===== src/rtl/alu_pipe.sv =====
// ============================================================================
//  Module      : alu_pipe
//  Description : Two-stage valid/ready ALU pipeline. S1 captures the operand
//                set, S2 captures the result and its flags. Optional signed
//                saturation of ADD/SUB is enabled by defining ALU_PIPE_SAT_EN.
//  Revision    : 1.0  initial release
// ============================================================================
`default_nettype none

module alu_pipe #(
    parameter int WIDTH = 32,               // 8, 16, 32 or 64
    parameter int SHW   = $clog2(WIDTH)     // shift amount taken from b[SHW-1:0]
) (
    input  logic             clk,
    input  logic             rst_n,
    input  logic             in_valid,
    output logic             in_ready,
    input  logic [WIDTH-1:0] a,
    input  logic [WIDTH-1:0] b,
    input  logic [3:0]       op,
    output logic             out_valid,
    input  logic             out_ready,
    output logic [WIDTH-1:0] result,
    output logic             negative,
    output logic             zero,
    output logic             overflow,
    output logic             cout,
    output logic             illegal,
    input  logic             clr_sticky,
    output logic             ovf_sticky
);

    localparam logic [3:0] c_op_bypassa = 4'd0;
    localparam logic [3:0] c_op_bypassb = 4'd1;
    localparam logic [3:0] c_op_add     = 4'd2;
    localparam logic [3:0] c_op_sub     = 4'd3;
    localparam logic [3:0] c_op_nota    = 4'd4;
    localparam logic [3:0] c_op_and     = 4'd5;
    localparam logic [3:0] c_op_orr     = 4'd6;
    localparam logic [3:0] c_op_xor     = 4'd7;
    localparam logic [3:0] c_op_sll     = 4'd8;
    localparam logic [3:0] c_op_srl     = 4'd9;
    localparam logic [3:0] c_op_sra     = 4'd10;
    localparam logic [3:0] c_op_slt     = 4'd11;

    localparam logic [WIDTH:0]   c_one_ext = {{WIDTH{1'b0}}, 1'b1};
`ifdef ALU_PIPE_SAT_EN
    localparam logic [WIDTH-1:0] c_smax    = {1'b0, {(WIDTH-1){1'b1}}};
    localparam logic [WIDTH-1:0] c_smin    = {1'b1, {(WIDTH-1){1'b0}}};
`endif

    // Stage 1 operand registers
    logic             r_s1_valid;
    logic [WIDTH-1:0] r_s1_a;
    logic [WIDTH-1:0] r_s1_b;
    logic [3:0]       r_s1_op;

    // Stage 2 occupancy; result and flags live directly in the output ports
    logic             r_s2_valid;

    logic             w_s1_adv;
    logic             w_in_xfer;
    logic             w_out_xfer;

    logic [WIDTH:0]   w_sum;
    logic [WIDTH:0]   w_diff;
    logic [SHW-1:0]   w_shamt;
    logic [WIDTH-1:0] w_res;
    logic             w_ovf;
    logic             w_cout;
    logic             w_ill;

    // S1 moves forward when S2 is empty or is draining this cycle
    assign w_s1_adv   = r_s1_valid && (!r_s2_valid || out_ready);
    assign in_ready   = !r_s1_valid || w_s1_adv;
    assign w_in_xfer  = in_valid && in_ready;
    assign out_valid  = r_s2_valid;
    assign w_out_xfer = r_s2_valid && out_ready;

    // Carry-extended arithmetic; SUB is a + ~b + 1 so cout=1 means no borrow
    assign w_sum   = {1'b0, r_s1_a} + {1'b0, r_s1_b};
    assign w_diff  = {1'b0, r_s1_a} + {1'b0, ~r_s1_b} + c_one_ext;
    assign w_shamt = r_s1_b[SHW-1:0];

    // Execute the S1 operation; flags other than overflow/cout come from w_res later
    always_comb begin
        w_res  = '0;
        w_ovf  = 1'b0;
        w_cout = 1'b0;
        w_ill  = 1'b0;
        case (r_s1_op)
            c_op_bypassa: w_res = r_s1_a;
            c_op_bypassb: w_res = r_s1_b;
            c_op_add: begin
                w_res  = w_sum[WIDTH-1:0];
                w_cout = w_sum[WIDTH];
                w_ovf  = (r_s1_a[WIDTH-1] == r_s1_b[WIDTH-1]) &&
                         (w_sum[WIDTH-1] != r_s1_a[WIDTH-1]);
            end
            c_op_sub: begin
                w_res  = w_diff[WIDTH-1:0];
                w_cout = w_diff[WIDTH];
                w_ovf  = (r_s1_a[WIDTH-1] != r_s1_b[WIDTH-1]) &&
                         (w_diff[WIDTH-1] != r_s1_a[WIDTH-1]);
            end
            c_op_nota:    w_res = ~r_s1_a;
            c_op_and:     w_res = r_s1_a & r_s1_b;
            c_op_orr:     w_res = r_s1_a | r_s1_b;
            c_op_xor:     w_res = r_s1_a ^ r_s1_b;
            c_op_sll:     w_res = r_s1_a << w_shamt;
            c_op_srl:     w_res = r_s1_a >> w_shamt;
            c_op_sra:     w_res = $signed(r_s1_a) >>> w_shamt;
            c_op_slt:     w_res = {{(WIDTH-1){1'b0}}, ($signed(r_s1_a) < $signed(r_s1_b))};
            default:      w_ill = 1'b1;
        endcase
`ifdef ALU_PIPE_SAT_EN
        // Overflow only arises on ADD/SUB; the sign of a tells the direction
        if (w_ovf) begin
            w_res = r_s1_a[WIDTH-1] ? c_smin : c_smax;
        end
`endif
    end

    // Stage 1: capture the operand set on input transfer, drop it when it advances
    always_ff @(posedge clk or negedge rst_n) begin
        if (!rst_n) begin
            r_s1_valid <= 1'b0;
            r_s1_a     <= '0;
            r_s1_b     <= '0;
            r_s1_op    <= '0;
        end else begin
            if (w_in_xfer) begin
                r_s1_valid <= 1'b1;
                r_s1_a     <= a;
                r_s1_b     <= b;
                r_s1_op    <= op;
            end else if (w_s1_adv) begin
                r_s1_valid <= 1'b0;
            end
        end
    end

    // Stage 2: register result and flags; hold them while the consumer stalls
    always_ff @(posedge clk or negedge rst_n) begin
        if (!rst_n) begin
            r_s2_valid <= 1'b0;
            result     <= '0;
            negative   <= 1'b0;
            zero       <= 1'b0;
            overflow   <= 1'b0;
            cout       <= 1'b0;
            illegal    <= 1'b0;
        end else begin
            if (w_s1_adv) begin
                r_s2_valid <= 1'b1;
                result     <= w_res;
                negative   <= w_res[WIDTH-1];
                zero       <= (w_res == '0);
                overflow   <= w_ovf;
                cout       <= w_cout;
                illegal    <= w_ill;
            end else if (w_out_xfer) begin
                r_s2_valid <= 1'b0;
            end
        end
    end

    // Sticky overflow: a transferred overflow beats a simultaneous clear
    always_ff @(posedge clk or negedge rst_n) begin
        if (!rst_n) begin
            ovf_sticky <= 1'b0;
        end else if (w_out_xfer && overflow) begin
            ovf_sticky <= 1'b1;
        end else if (clr_sticky) begin
            ovf_sticky <= 1'b0;
        end
    end

endmodule

`default_nettype wire


===== config.mk =====
export PLATFORM = asap7
export DESIGN_NAME = alu_pipe
export DESIGN_NICKNAME = d
export VERILOG_FILES = /design/src/rtl/alu_pipe.sv
export SDC_FILE = /design/constraint.sdc
export NUM_CORES = 1
export LEC_CHECK = 0
export BUFFER_PORTS_ARGS = -buffer_cell BUFx3_ASAP7_75t_R
export CORE_ASPECT_RATIO = 1.4
export CORE_MARGIN = 1.2
export CORE_UTILIZATION = 41
export CORNER = TC
export CTS_CLUSTER_DIAMETER = 8
export DETAILED_ROUTE_END_ITERATION = 16
export PLACE_DENSITY_LB_ADDON = 0.2
export SETUP_SLACK_MARGIN = 50.0
export SKIP_CTS_REPAIR_TIMING = 1
export SLEW_MARGIN = 20
export SYNTH_ARGS = -nofsm -noshare
export SYNTH_HDL_FRONTEND = slang
export SYNTH_SLANG_ARGS = --single-unit
export TNS_END_PERCENT = 100

===== constraint.sdc =====
# times in ps, capacitances in fF
create_clock -name clk -period 803 [get_ports clk]
set_clock_uncertainty 15 [all_clocks]
set_input_delay 40.15 -clock clk [delete_from_list [all_inputs] [get_ports clk]]
set_output_delay 40.15 -clock clk [all_outputs]
set_load 0.5 [all_outputs]

==> metrics.md, run 1 <==
| Metric | Value |
|---|---|
| Worst Hold Class | primary input to flip-flop |
| Yosys warning count | 1 |
| Slew @ Worst Pin | 229 ps |
| First-pass GRT wire length | 11400 um |
| Layout Nets | 2345 |
| Mapped Cells | 2067 |
| Post-synth top area share | 17.0% |
| Via count of the first global-routing pass | 18558 |
| Crit-path cells | INVx2, FAx1, MAJx2, MAJx2, OA221x2, XNOR2x1, NAND2x1, AND4x2, AND5x2, AND5x2, AND5x1, AND5x1, AO22x2 |
| Setup crit end | zero |
| R2r endpoint | zero |
| Syn avg cell area | 0.116 um^2 |
| Crit-path max cell delay | 71 ps |
| CP Buf/Inv Count | 1 |
| H-tree levels | 3 |
| Avg WL per Cell | 3.23 um |
| CTS Buffer Depth | 2 |
| DRT antenna net count | 0 |
| Final Cycle Share | 81.6% |
| Hold Slack | 4.54 ps |
| CP max-delay cell | FAx1 |
| Number of buffers inserted during clock tree synthesis | 9 |
| Synth Cell Area | 239 um^2 |
| Seq cells post-synth | 107 |
| Number of cells on the critical path | 13 |
| Worst-path clk slew | 22 ps |
| Routed WL | 8020 um |
| Internal reg-to-reg setup slack | 148 ps |
| Via density | 8.93 |
| Asr flop ratio synth | 100% |
| Final setup vio count | 0 |
| Final period demand of the worst path | 655 ps |
| Seq/Total Area, Yosys | 17.0% |
| Port Buffers | 112 |
| Worst Path Class, Setup | flip-flop to flip-flop |
| Final Hold Fails | 0 |
| Ant diodes | 0 |
| I/O pin total | 113 |
| Die width | 22.8 um |
| Area Growth Syn to Fin | 9.02% |
| Starting Density | 41.4% |
| Status | complete, no violations |
| CP Launch Type | flip-flop |
| Max_cap viols | 0 |
| Data required, critical path | 833 ps |
| RSZ-0062 raised after global routing | false |
| Routed vias | 22184 |
| M4 wire length | 770 um |
| Row cnt | 105 |
| Top-count cell post-synth | AO21x1 |
| Leading post-synthesis cells by cell area | DFFASRHQNx1 (17%), AO21x1 (8.0%), OA211x2 (7.5%) |
| Max Slew Vio Count | 0 |
| Starting DRT DRC Count | 624 |
| Clock Latency Late Sink | 68 ps |
| Pleak | 195 nW |
| # DRC | 0 |
| List of most frequent post-synthesis cells | AO21x1 (219), BUFx2 (182), OA211x2 (153) |
| Chip height | 31.0 um |
| R2r startpoint | r_s1_b[1] |
| Cell Pwr Density | 4610 mW/mm^2 |
| M2 WL | 2670 um |
| Main flop type after synthesis | DFFASRHQNx1 |
| Yosys cell types | 49 |
| Gr usage total | 13.0% |
| Power Total | 1.20 mW |
| CTS tree | done |
| DP Wirelength | 6210 um |
| Die ar. | 706 um^2 |
| Reg2reg path depth | 13 |
| Final GP Congestion | 0.669 |
| Pin count of the biggest net entering global routing | 67 |
| Final core occ | 45.1% |
| DRT Pass-1 Iters | 4 |
| Worst path top cell family by delay | simple AND/OR/NAND/NOR gates |
| Worst setup EP type | flip-flop |
| Fin Setup TNS | 0 ps |
| M3 routed WL | 4240 um |
| Core Area | 577 um^2 |
| Crit path launch | r_s1_b[1] |
| Clock Sinks | 107 |
| CP Max Fanout | 35 |
| Synth area leader | DFFASRHQNx1 |
| Peak supply drop | 0.00129 V |
| Grt ovf | 0 |
| Slew HR | 28.5% |
| Root buffer cell | BUFx8 |
| Share of cells above drive strength 1 | 43.6% |
| Max Fclk | 1.53 GHz |
| Worst path arrival time | 685 ps |
==> placed cells by master (no fill, tap or decap), drive strengths merged, types with 22 or more instances in the layout <==
| cell | count |
|---|---|
| BUF | 304 |
| AO21 | 220 |
| OA211 | 153 |
| OA21 | 150 |
| NAND2 | 128 |
| AND2 | 122 |
| INV | 116 |
| NOR2 | 115 |
| DFFASRHQN | 107 |
| TIEHI | 107 |
| OR2 | 98 |
| OR3 | 78 |
| AO22 | 55 |
| OR4 | 52 |
| AND3 | 49 |
| OAI21 | 49 |
| AO221 | 45 |
| XNOR2 | 44 |
| MAJ | 39 |
| AOI21 | 38 |
| AO32 | 25 |
| AND4 | 24 |
| XOR2 | 22 |
==> layer usage <==
metal / vias up / global-route usage [%]
M1: 7870 / -
M2: 12332 / 27.1
M3: 1765 / 28.7
M4: 215 / 2.64
M5: 2 / 4.20
M6: 0 / 0
M7: - / 0
==> through the flow <==
| stage | instances | setup slack, ps | area [um^2] |
|---|---|---|---|
| 2_1_floorplan | 2173 | 173 | 244 |
| 5_1_grt | 2484 | 140 | 261 |
| 3_3_place_gp | 2322 | 173 | 247 |
| 3_5_place_dp | 2322 | 170 | 247 |
| 4_1_cts | 2337 | 165 | 249 |
| 6_report | 2484 | 148 | 261 |
==> sequential cells by signal (all words and copies together), names as in the netlist <==
register	count
ovf_sticky	1
illegal	1
out_valid	1
zero	1
overflow	1
r_s1_a	32
cout	1
r_s1_op	4
r_s1_b	32
result	32
r_s1_valid	1
==> final cells by class <==
cell class,count,area [um^2]
fillers,3131,317
multi-input cells,1640,178
flip-flops and latches,107,40.6
repair buffers,292,24.1
well taps,210,6.12
inverters,113,5.03
tie cells,107,4.68
clock buffers,12,2.13
clock inverters,3,0.248
==> where the power goes <==
group | internal (mW) | switching (mW)
logic | 0.404 | 0.446
clock network | 0.0533 | 0.0567
registers | 0.180 | 0.0603
total | 0.637 | 0.563
==> tightest hold or removal path: stages <==
cell and delay (ps):
BUFx2 13, BUFx3 17, BUFx2 18, OAI21x1 8
==> cells by family (layout without fill, tap and decap cells) <==
| family | Yosys count | count (layout) | share of synthesized area, % |
|---|---|---|---|
| compound gates | 846 | 846 | 41.4 |
| xor+xnor | 66 | 66 | 4.46 |
| fa+ha+maj | 41 | 41 | 2.31 |
| buf+inv | 319 | 420 | 8.68 |
| flops | 107 | 107 | 17.0 |
| other cells | 1 | 107 | 0.0183 |
| simple gates | 687 | 687 | 26.2 |
==> how the worst min path moves through the flow <==
stage                    from    endpoint  slack (ps)  depth (start not counted)
CTS                     a[16]  r_s1_a[16]         -33                          2
detailed placement  out_ready   out_valid          41                          2
global route        out_ready   out_valid           3                          4
global placement    out_ready   out_valid          41                          2
floorplan               rst_n        cout           4                          0
finish              out_ready   out_valid           5                          4
No activity file was read; power rests on OpenSTA's default activity.
==> run 2: changes to the inputs <==
--- a/config.mk
+++ b/config.mk
@@ -5,6 +5,7 @@
 export SDC_FILE = /design/constraint.sdc
 export NUM_CORES = 1
 export LEC_CHECK = 0
+export ABC_AREA = 1
 export BUFFER_PORTS_ARGS = -buffer_cell BUFx3_ASAP7_75t_R
 export CORE_ASPECT_RATIO = 1.4
 export CORE_MARGIN = 1.2
==> constraint.sdc (replaced) <==
# times in ps, capacitances in fF
create_clock -name clk -period 590 [get_ports clk]
set_clock_uncertainty 15 [all_clocks]
set_input_delay 29.5 -clock clk [delete_from_list [all_inputs] [get_ports clk]]
set_output_delay 29.5 -clock clk [all_outputs]
set_load 0.5 [all_outputs]
==> metrics.md, run 2 <==
| Metric | Value |
|---|---|
| Status | complete, no violations |
| Worst setup EP type | flip-flop |
| Post-synth top area share | 14.8% (-2.2 points) |
| Layout Nets | 2935 (+25%) |
| Top-count cell post-synth | NOR2x1 |
| Yosys cell types | 45 (-8.2%) |
| Share of cells above drive strength 1 | 22.1% (-21 points) |
| Starting DRT DRC Count | 476 (-24%) |
| Reg2reg path depth | 12 (-1) |
| Hold Path Depth | 4 (unchanged) |
| Seq/Total Area, Yosys | 14.8% (-2.2 points) |
| Final Hold Fails | 0 (unchanged) |
| Max_cap viols | 0 (unchanged) |
| Clock Latency Late Sink | 67 ps (about the same) |
| Max Slew Vio Count | 0 (unchanged) |
| Worst Hold Class | primary input to flip-flop |
| DP Wirelength | 8300 um (+34%) |
| DRT Pass-1 Iters | 4 (unchanged) |
| H-tree levels | 3 (unchanged) |
| Hold path start | a[9] |
| Crit-path cells | BUFx6f, OAI21x1, INVx1, NAND2x1, AOI21x1, NOR3x1, OAI21x1, NOR3x1, NAND2x1, NOR3x1, NAND2x1, OAI21x1 |
| Final period demand of the worst path | 527 ps (-128 ps) |
| Gr usage total | 14.5% (+1.5 points) |
| Yosys warning count | 1 (unchanged) |
| Ant diodes | 0 (unchanged) |
| Seq cells post-synth | 107 (unchanged) |
| Slew @ Worst Pin | 262 ps (+33.2 ps) |
| Routed vias | 24262 (+9.4%) |
| Max Fclk | 1.90 GHz (+24%) |
| Number of buffers inserted during clock tree synthesis | 9 (unchanged) |
| Grt ovf | 0 (unchanged) |
| Clock power share | 8.0% (-1.2 points) |
| Final setup vio count | 0 (unchanged) |
| CTS tree | done |
| Via count of the first global-routing pass | 20647 (+11%) |
| Worst Path Class, Setup | flip-flop to flip-flop |
| Avg WL per Cell | 3.21 um (-0.54%) |
| DRT antenna net count | 0 (unchanged) |
| Pleak | 223 nW (+14%) |
| Number of cells on the critical path | 12 (-1) |
| CP Launch Type | flip-flop |
| Peak supply drop | 0.00271 V (+110%) |
| # DRC | 0 (unchanged) |
| Port Buffers | 112 (unchanged) |
| Fin Setup TNS | 0 ps (unchanged) |
| Internal power | 833 uW (+31%) |
| Leading post-synthesis cells by cell area | DFFASRHQNx1 (15%), NOR2x1 (14%), OAI21x1 (12%) |
| Hold Slack | 1.61 ps (-2.93 ps) |
| R2r startpoint | r_s1_b[2] |
| Commonest cells after routing, fill and taps aside | NOR2x1 (435), NAND2x1 (294), INVx1 (292), OAI21x1 (292), AOI21x1 (274) |
| CP Max Fanout | 70 (+100%) |
| Share of total power in sequential cells | 16.3% (-3.7 points) |
| WHS Endpoint | r_s1_a[9] |
| R2r endpoint | zero |
| Placed insts | 2879 (+24%) |
| P_sw | 1.12 mW (+100%) |
| Root buffer cell | BUFx8 |
| Crit path launch | r_s1_b[2] |
| First-pass GRT wire length | 13700 um (+20%) |
| Main flop type after synthesis | DFFASRHQNx1 |
| Syn avg cell area | 0.108 um^2 (-6.3%) |
| Crit-path max cell delay | 116 ps (+44 ps) |
| Top flop regs | r_s1_a: 32 flops, r_s1_b: 32 flops, result: 32 flops |
| List of most frequent post-synthesis cells | NOR2x1 (435), NAND2x1 (295), INVx1 (294) |
| Asr flop ratio synth | 100% (unchanged) |
| Area Growth Syn to Fin | 10.8% |
| Comb power frac | 75.7% (+4.9 points) |
| CP max-delay cell | DFFASRHQNx1 |
| Routed WL | 9920 um (+24%) |
| Chip height | 33.0 um (+6.5%) |
| Core Area | 658 um^2 (+14%) |
| Data required, critical path | 632 ps (-201 ps) |
| Starting Density | 41.6% (+0.23 points) |
| Fraction of power spent switching nets | 57.5% (+11 points) |
| Worst path arrival time | 569 ps (-116 ps) |
| RSZ-0062 raised after global routing | false |
| Die ar. | 800 um^2 (+13%) |
| Non-filler instance count after layout | 3089 (+24%) |
| CP Buf/Inv Count | 2 (+1) |
| Mapped Cells | 2530 (+22%) |
| Most common cell after layout, fill and taps aside | NOR2x1 |
| Synth area leader | DFFASRHQNx1 |
| Slew HR | 18.1% (-10 points) |
| Fill count | 3624 (+16%) |
| CTS Buffer Depth | 2 (unchanged) |
| Worst-path clk slew | 28 ps (+6 ps) |
| Final Cycle Share | 89.3% (+7.7 points) |
| Synth Cell Area | 274 um^2 (+15%) |
| Row cnt | 112 (+6.7%) |
| Pin count of the biggest net entering global routing | 96 (+43%) |
| Worst path top cell family by delay | simple AND/OR/NAND/NOR gates |
| I/O pin total | 113 (unchanged) |
| Final GP Congestion | 0.702 (+4.8%) |
| Clock Sinks | 107 (unchanged) |
| Internal reg-to-reg setup slack | 63 ps (-85 ps) |
| Cell Pwr Density | 6450 mW/mm^2 (+40%) |
| Die width | 24.2 um (+6.3%) |
| Via density | 7.85 (-12%) |
[run 2: cell types whose count changed after synthesis, sizes merged, moves of 148 or more]
cell / previous run / this run
AOI21: 38 / 274
INV: 113 / 314
NOR2: 115 / 456
OA211: 153 / 5
NAND2: 128 / 314
OAI21: 49 / 292
[run 2: power by group through the flow]
stage | clock [mW] | combinational, mW | sequential, mW
2_1_floorplan | 0 | 1.22 | 0.275
3_3_place_gp | 0 | 1.42 | 0.324
3_5_place_dp | 0 | 1.43 | 0.325
4_1_cts | 0.158 | 1.43 | 0.320
5_1_grt | 0.165 | 1.53 | 0.323
6_report | 0.157 | 1.48 | 0.319
[run 2: per-stage QoR]
step	util (%)	cell area [um^2]	power (mW)	setup slack [ps]
after floorplan	-	279	1.50	100
after global placement	43.6	287	1.75	68.2
after detailed placement	43.6	287	1.75	70.7
after CTS	44.0	289	1.91	63.9
after global routing	46.1	304	2.02	54.5
final	46.1	304	1.96	63.1
[run 2: worst register-to-register path, stage by stage, from the launching register on]
cell and delay (ps):
DFFASRHQNx1 116, BUFx6f 67, OAI21x1 102, INVx1 30, NAND2x1 15, AOI21x1 27
NOR3x1 28, OAI21x1 22, NOR3x1 30, NAND2x1 20, NOR3x1 19, NAND2x1 18
OAI21x1 10
[run 2: routing by layer]
| metal | vias to the layer above | wire, um | GRT usage [%] |
|---|---|---|---|
| M1 | 8810 | - | - |
| M2 | 13384 | 3060 | 28.3 |
| M3 | 1709 | 5100 | 31.0 |
| M4 | 349 | 911 | 3.39 |
| M5 | 6 | 817 | 7.66 |
| M6 | 4 | 1 | 0.0155 |
| M7 | - | 23 | 0.293 |
[run 2: cell type report]
cell class              instances  area (um^2)  area share (%)
repair buffers                362         29.6            9.74
flip-flops and latches        107         40.6            13.4
clock inverters                 7         1.25           0.413
tie cells                     107         4.68            1.54
inverters                     314         14.3            4.70
clock buffers                   9         1.57           0.519
well taps                     224         6.53            2.15
multi-input cells            1959          205            67.6
[run 2: how the worst max path moves through the flow]
stage,slack (ps),end
finish,63,zero
global placement,68,zero
global route,55,zero
floorplan,100,zero
CTS,64,zero
detailed placement,71,zero
[run 2: cells by family after synthesis]
logic type | Yosys count | share of synthesized area, %
DFF | 107 | 14.8
xor gates and xnor gates | 57 | 3.34
adders and majority gates | 5 | 0.293
AOI/OAI and AO/OA | 906 | 36.6
and+or+nand+nor | 991 | 34.7
buffers and inverters | 463 | 10.3
other | 1 | 0.0160
==> run 3: changes to the inputs <==
==> constraint.sdc (replaced) <==
# times in ps, capacitances in fF
create_clock -name clk -period 590 [get_ports clk]
set_clock_uncertainty 15 [all_clocks]
set_input_delay 88.5 -clock clk [delete_from_list [all_inputs] [get_ports clk]]
set_output_delay 88.5 -clock clk [all_outputs]
set_load 0.5 [all_outputs]
==> metrics.md, run 3 (same netlist as run 2, synthesis figures left out) <==
| Metric | Value |
|---|---|
| Commonest cells after routing, fill and taps aside | NOR2x1 (435), NAND2x1 (294), INVx1 (292), OAI21x1 (292), AOI21x1 (274) |
| Gr usage total | 14.5% (-0.040 points) |
| Worst Path Class, Setup | flip-flop to flip-flop |
| First-pass GRT wire length | 13600 um (-0.28%) |
| Via density | 8.06 (+2.6%) |
| Clock Latency Late Sink | 65 ps (-2 ps) |
| # DRC | 0 (unchanged) |
| Max Fclk | 1.87 GHz (-1.4%) |
| Avg WL per Cell | 3.37 um (+5.0%) |
| Routed WL | 9780 um (-1.4%) |
| Grt ovf | 0 (unchanged) |
| Pleak | 210 nW (-5.8%) |
| Final GP Congestion | 0.697 (-0.66%) |
| Worst path arrival time | 575 ps (+6 ps) |
| Worst path top cell family by delay | compound AO/OA/AOI/OAI gates |
| RSZ-0062 raised after global routing | false |
| Critical path's most frequent cell | OAI21x1 |
| Slew HR | 23.1% (+5.0 points) |
| Pin count of the biggest net entering global routing | 90 (-6.3%) |
| CTS tree | done |
| Core Area | 658 um^2 (unchanged) |
| Final Cycle Share | 90.6% (+1.3 points) |
| CP max-delay cell | DFFASRHQNx1 |
| DRT Pass-1 Iters | 5 (+1) |
| Layout Nets | 2746 (-6.4%) |
| Area Growth Syn to Fin | 6.01% |
| Die ar. | 800 um^2 (unchanged) |
| Cell Pwr Density | 6630 mW/mm^2 (+2.9%) |
| Fin Setup TNS | 0 ps (unchanged) |
| Most common cell after layout, fill and taps aside | NOR2x1 |
| Number of buffers inserted during clock tree synthesis | 9 (unchanged) |
| I/O pin total | 113 (unchanged) |
| Clock Sinks | 107 (unchanged) |
| Final period demand of the worst path | 534 ps (+7.54 ps) |
| Worst Hold Class | primary input to asynchronous set/reset pin |
| Ant diodes | 0 (unchanged) |
| Chip height | 33.0 um (unchanged) |
| Fill count | 3713 (+2.5%) |
| Crit-path cells | INVx3, BUFx10, AOI21x1, OAI21x1, INVx1, OAI21x1, AOI21x1, NOR3x1, OAI21x1, NOR3x1, NAND2x1, NOR3x1, NAND2x1, OAI21x1 |
| Row cnt | 112 (unchanged) |
| CTS Buffer Depth | 2 (unchanged) |
| Data required, critical path | 631 ps (about the same) |
| Slew @ Worst Pin | 246 ps (-16.1 ps) |
| Share of cells above drive strength 1 | 16.6% (-5.5 points) |
| CP Buf/Inv Count | 3 (+1) |
| Starting Density | 41.6% (unchanged) |
| Power Total | 1.93 mW (-1.6%) |
| Starting DRT DRC Count | 448 (-5.9%) |
| Top flop regs | r_s1_a: 32 flops, r_s1_b: 32 flops, result: 32 flops |
| Port Buffers | 112 (unchanged) |
| Final setup vio count | 0 (unchanged) |
| CP Launch Type | flip-flop |
| Peak supply drop | 0.00249 V (-8.2%) |
| DP Wirelength | 8270 um (-0.43%) |
| Routed vias | 23372 (-3.7%) |
| DRT antenna net count | 0 (unchanged) |
| Max Slew Vio Count | 0 (unchanged) |
| Via count of the first global-routing pass | 20409 (-1.2%) |
| Crit-path max cell delay | 85 ps (-30 ps) |
| Worst-path clk slew | 26 ps (-2 ps) |
| Die width | 24.2 um (unchanged) |
| Internal reg-to-reg setup slack | 56 ps (-8 ps) |
| Root buffer cell | BUFx8 |
| Final Hold Fails | 0 (unchanged) |
| H-tree levels | 3 (unchanged) |
| Max_cap viols | 0 (unchanged) |
| CP Max Fanout | 65 (-7.1%) |
| Worst setup EP type | flip-flop |
| Status | complete, no violations |
[run 3: changes by cell type in the layout (fill, tap and decap cells not counted), sizes merged]
cell,delta
CKINVDC,+2
BUF,-187
INV,-4
[run 3: power by group]
group | total, mW | switching (mW) | internal [mW]
clock network | 0.157 | 0.0890 | 0.0675
logic | 1.45 | 0.950 | 0.501
registers | 0.320 | 0.0714 | 0.248
[run 3: cell type report]
class | count | area [um^2] | area share, %
Clock inverter | 5 | 1.40 | 0.482
Timing Repair Buffer | 173 | 16.0 | 5.49
Inverter | 314 | 14.3 | 4.91
Tap cell | 224 | 6.53 | 2.25
Multi-Input combinational cell | 1959 | 205 | 70.7
Sequential cell | 107 | 40.6 | 14.0
Tie cell | 107 | 4.68 | 1.61
Clock buffer | 11 | 1.85 | 0.637
[run 3: worst paths after layout]
path / end / start / cells past startpoint
worst max-delay path: zero / r_s1_b[1] / 14
worst min-delay path: r_s1_b[27] / rst_n / 1
worst max register to register: zero / r_s1_b[1] / 14
worst min register to register: result[30] / result[30] / 1
max in group asynchronous: r_s1_b[0] / rst_n / 2
min in group clk: r_s1_b[31] / b[31] / 2
[run 3: per-layer routing]
metal	routed length, um	part of all wire, %	vias up	track usage [%]
M1	-	-	8432	-
M2	3060	31	13103	28.1
M3	5040	52	1542	31.4
M4	915	9.4	280	3.59
M5	738	7.5	13	6.99
M6	8	0.082	2	0.00775
M7	15	0.15	-	0.188
[run 3: through the flow]
step / worst slack (ps) / area (um^2) / hold slack, ps / instances / utilization (%)
floorplan: 100 / 279 / 39.8 / 2636 / -
global placement: 71.8 / 287 / 43.2 / 2879 / 43.6
detailed placement: 70.1 / 287 / 45.2 / 2879 / 43.6
CTS: 67.1 / 290 / 14.2 / 2895 / 44.1
global route: 51.7 / 290 / 13.5 / 2900 / 44.1
finish: 55.5 / 290 / 11.6 / 2900 / 44.1
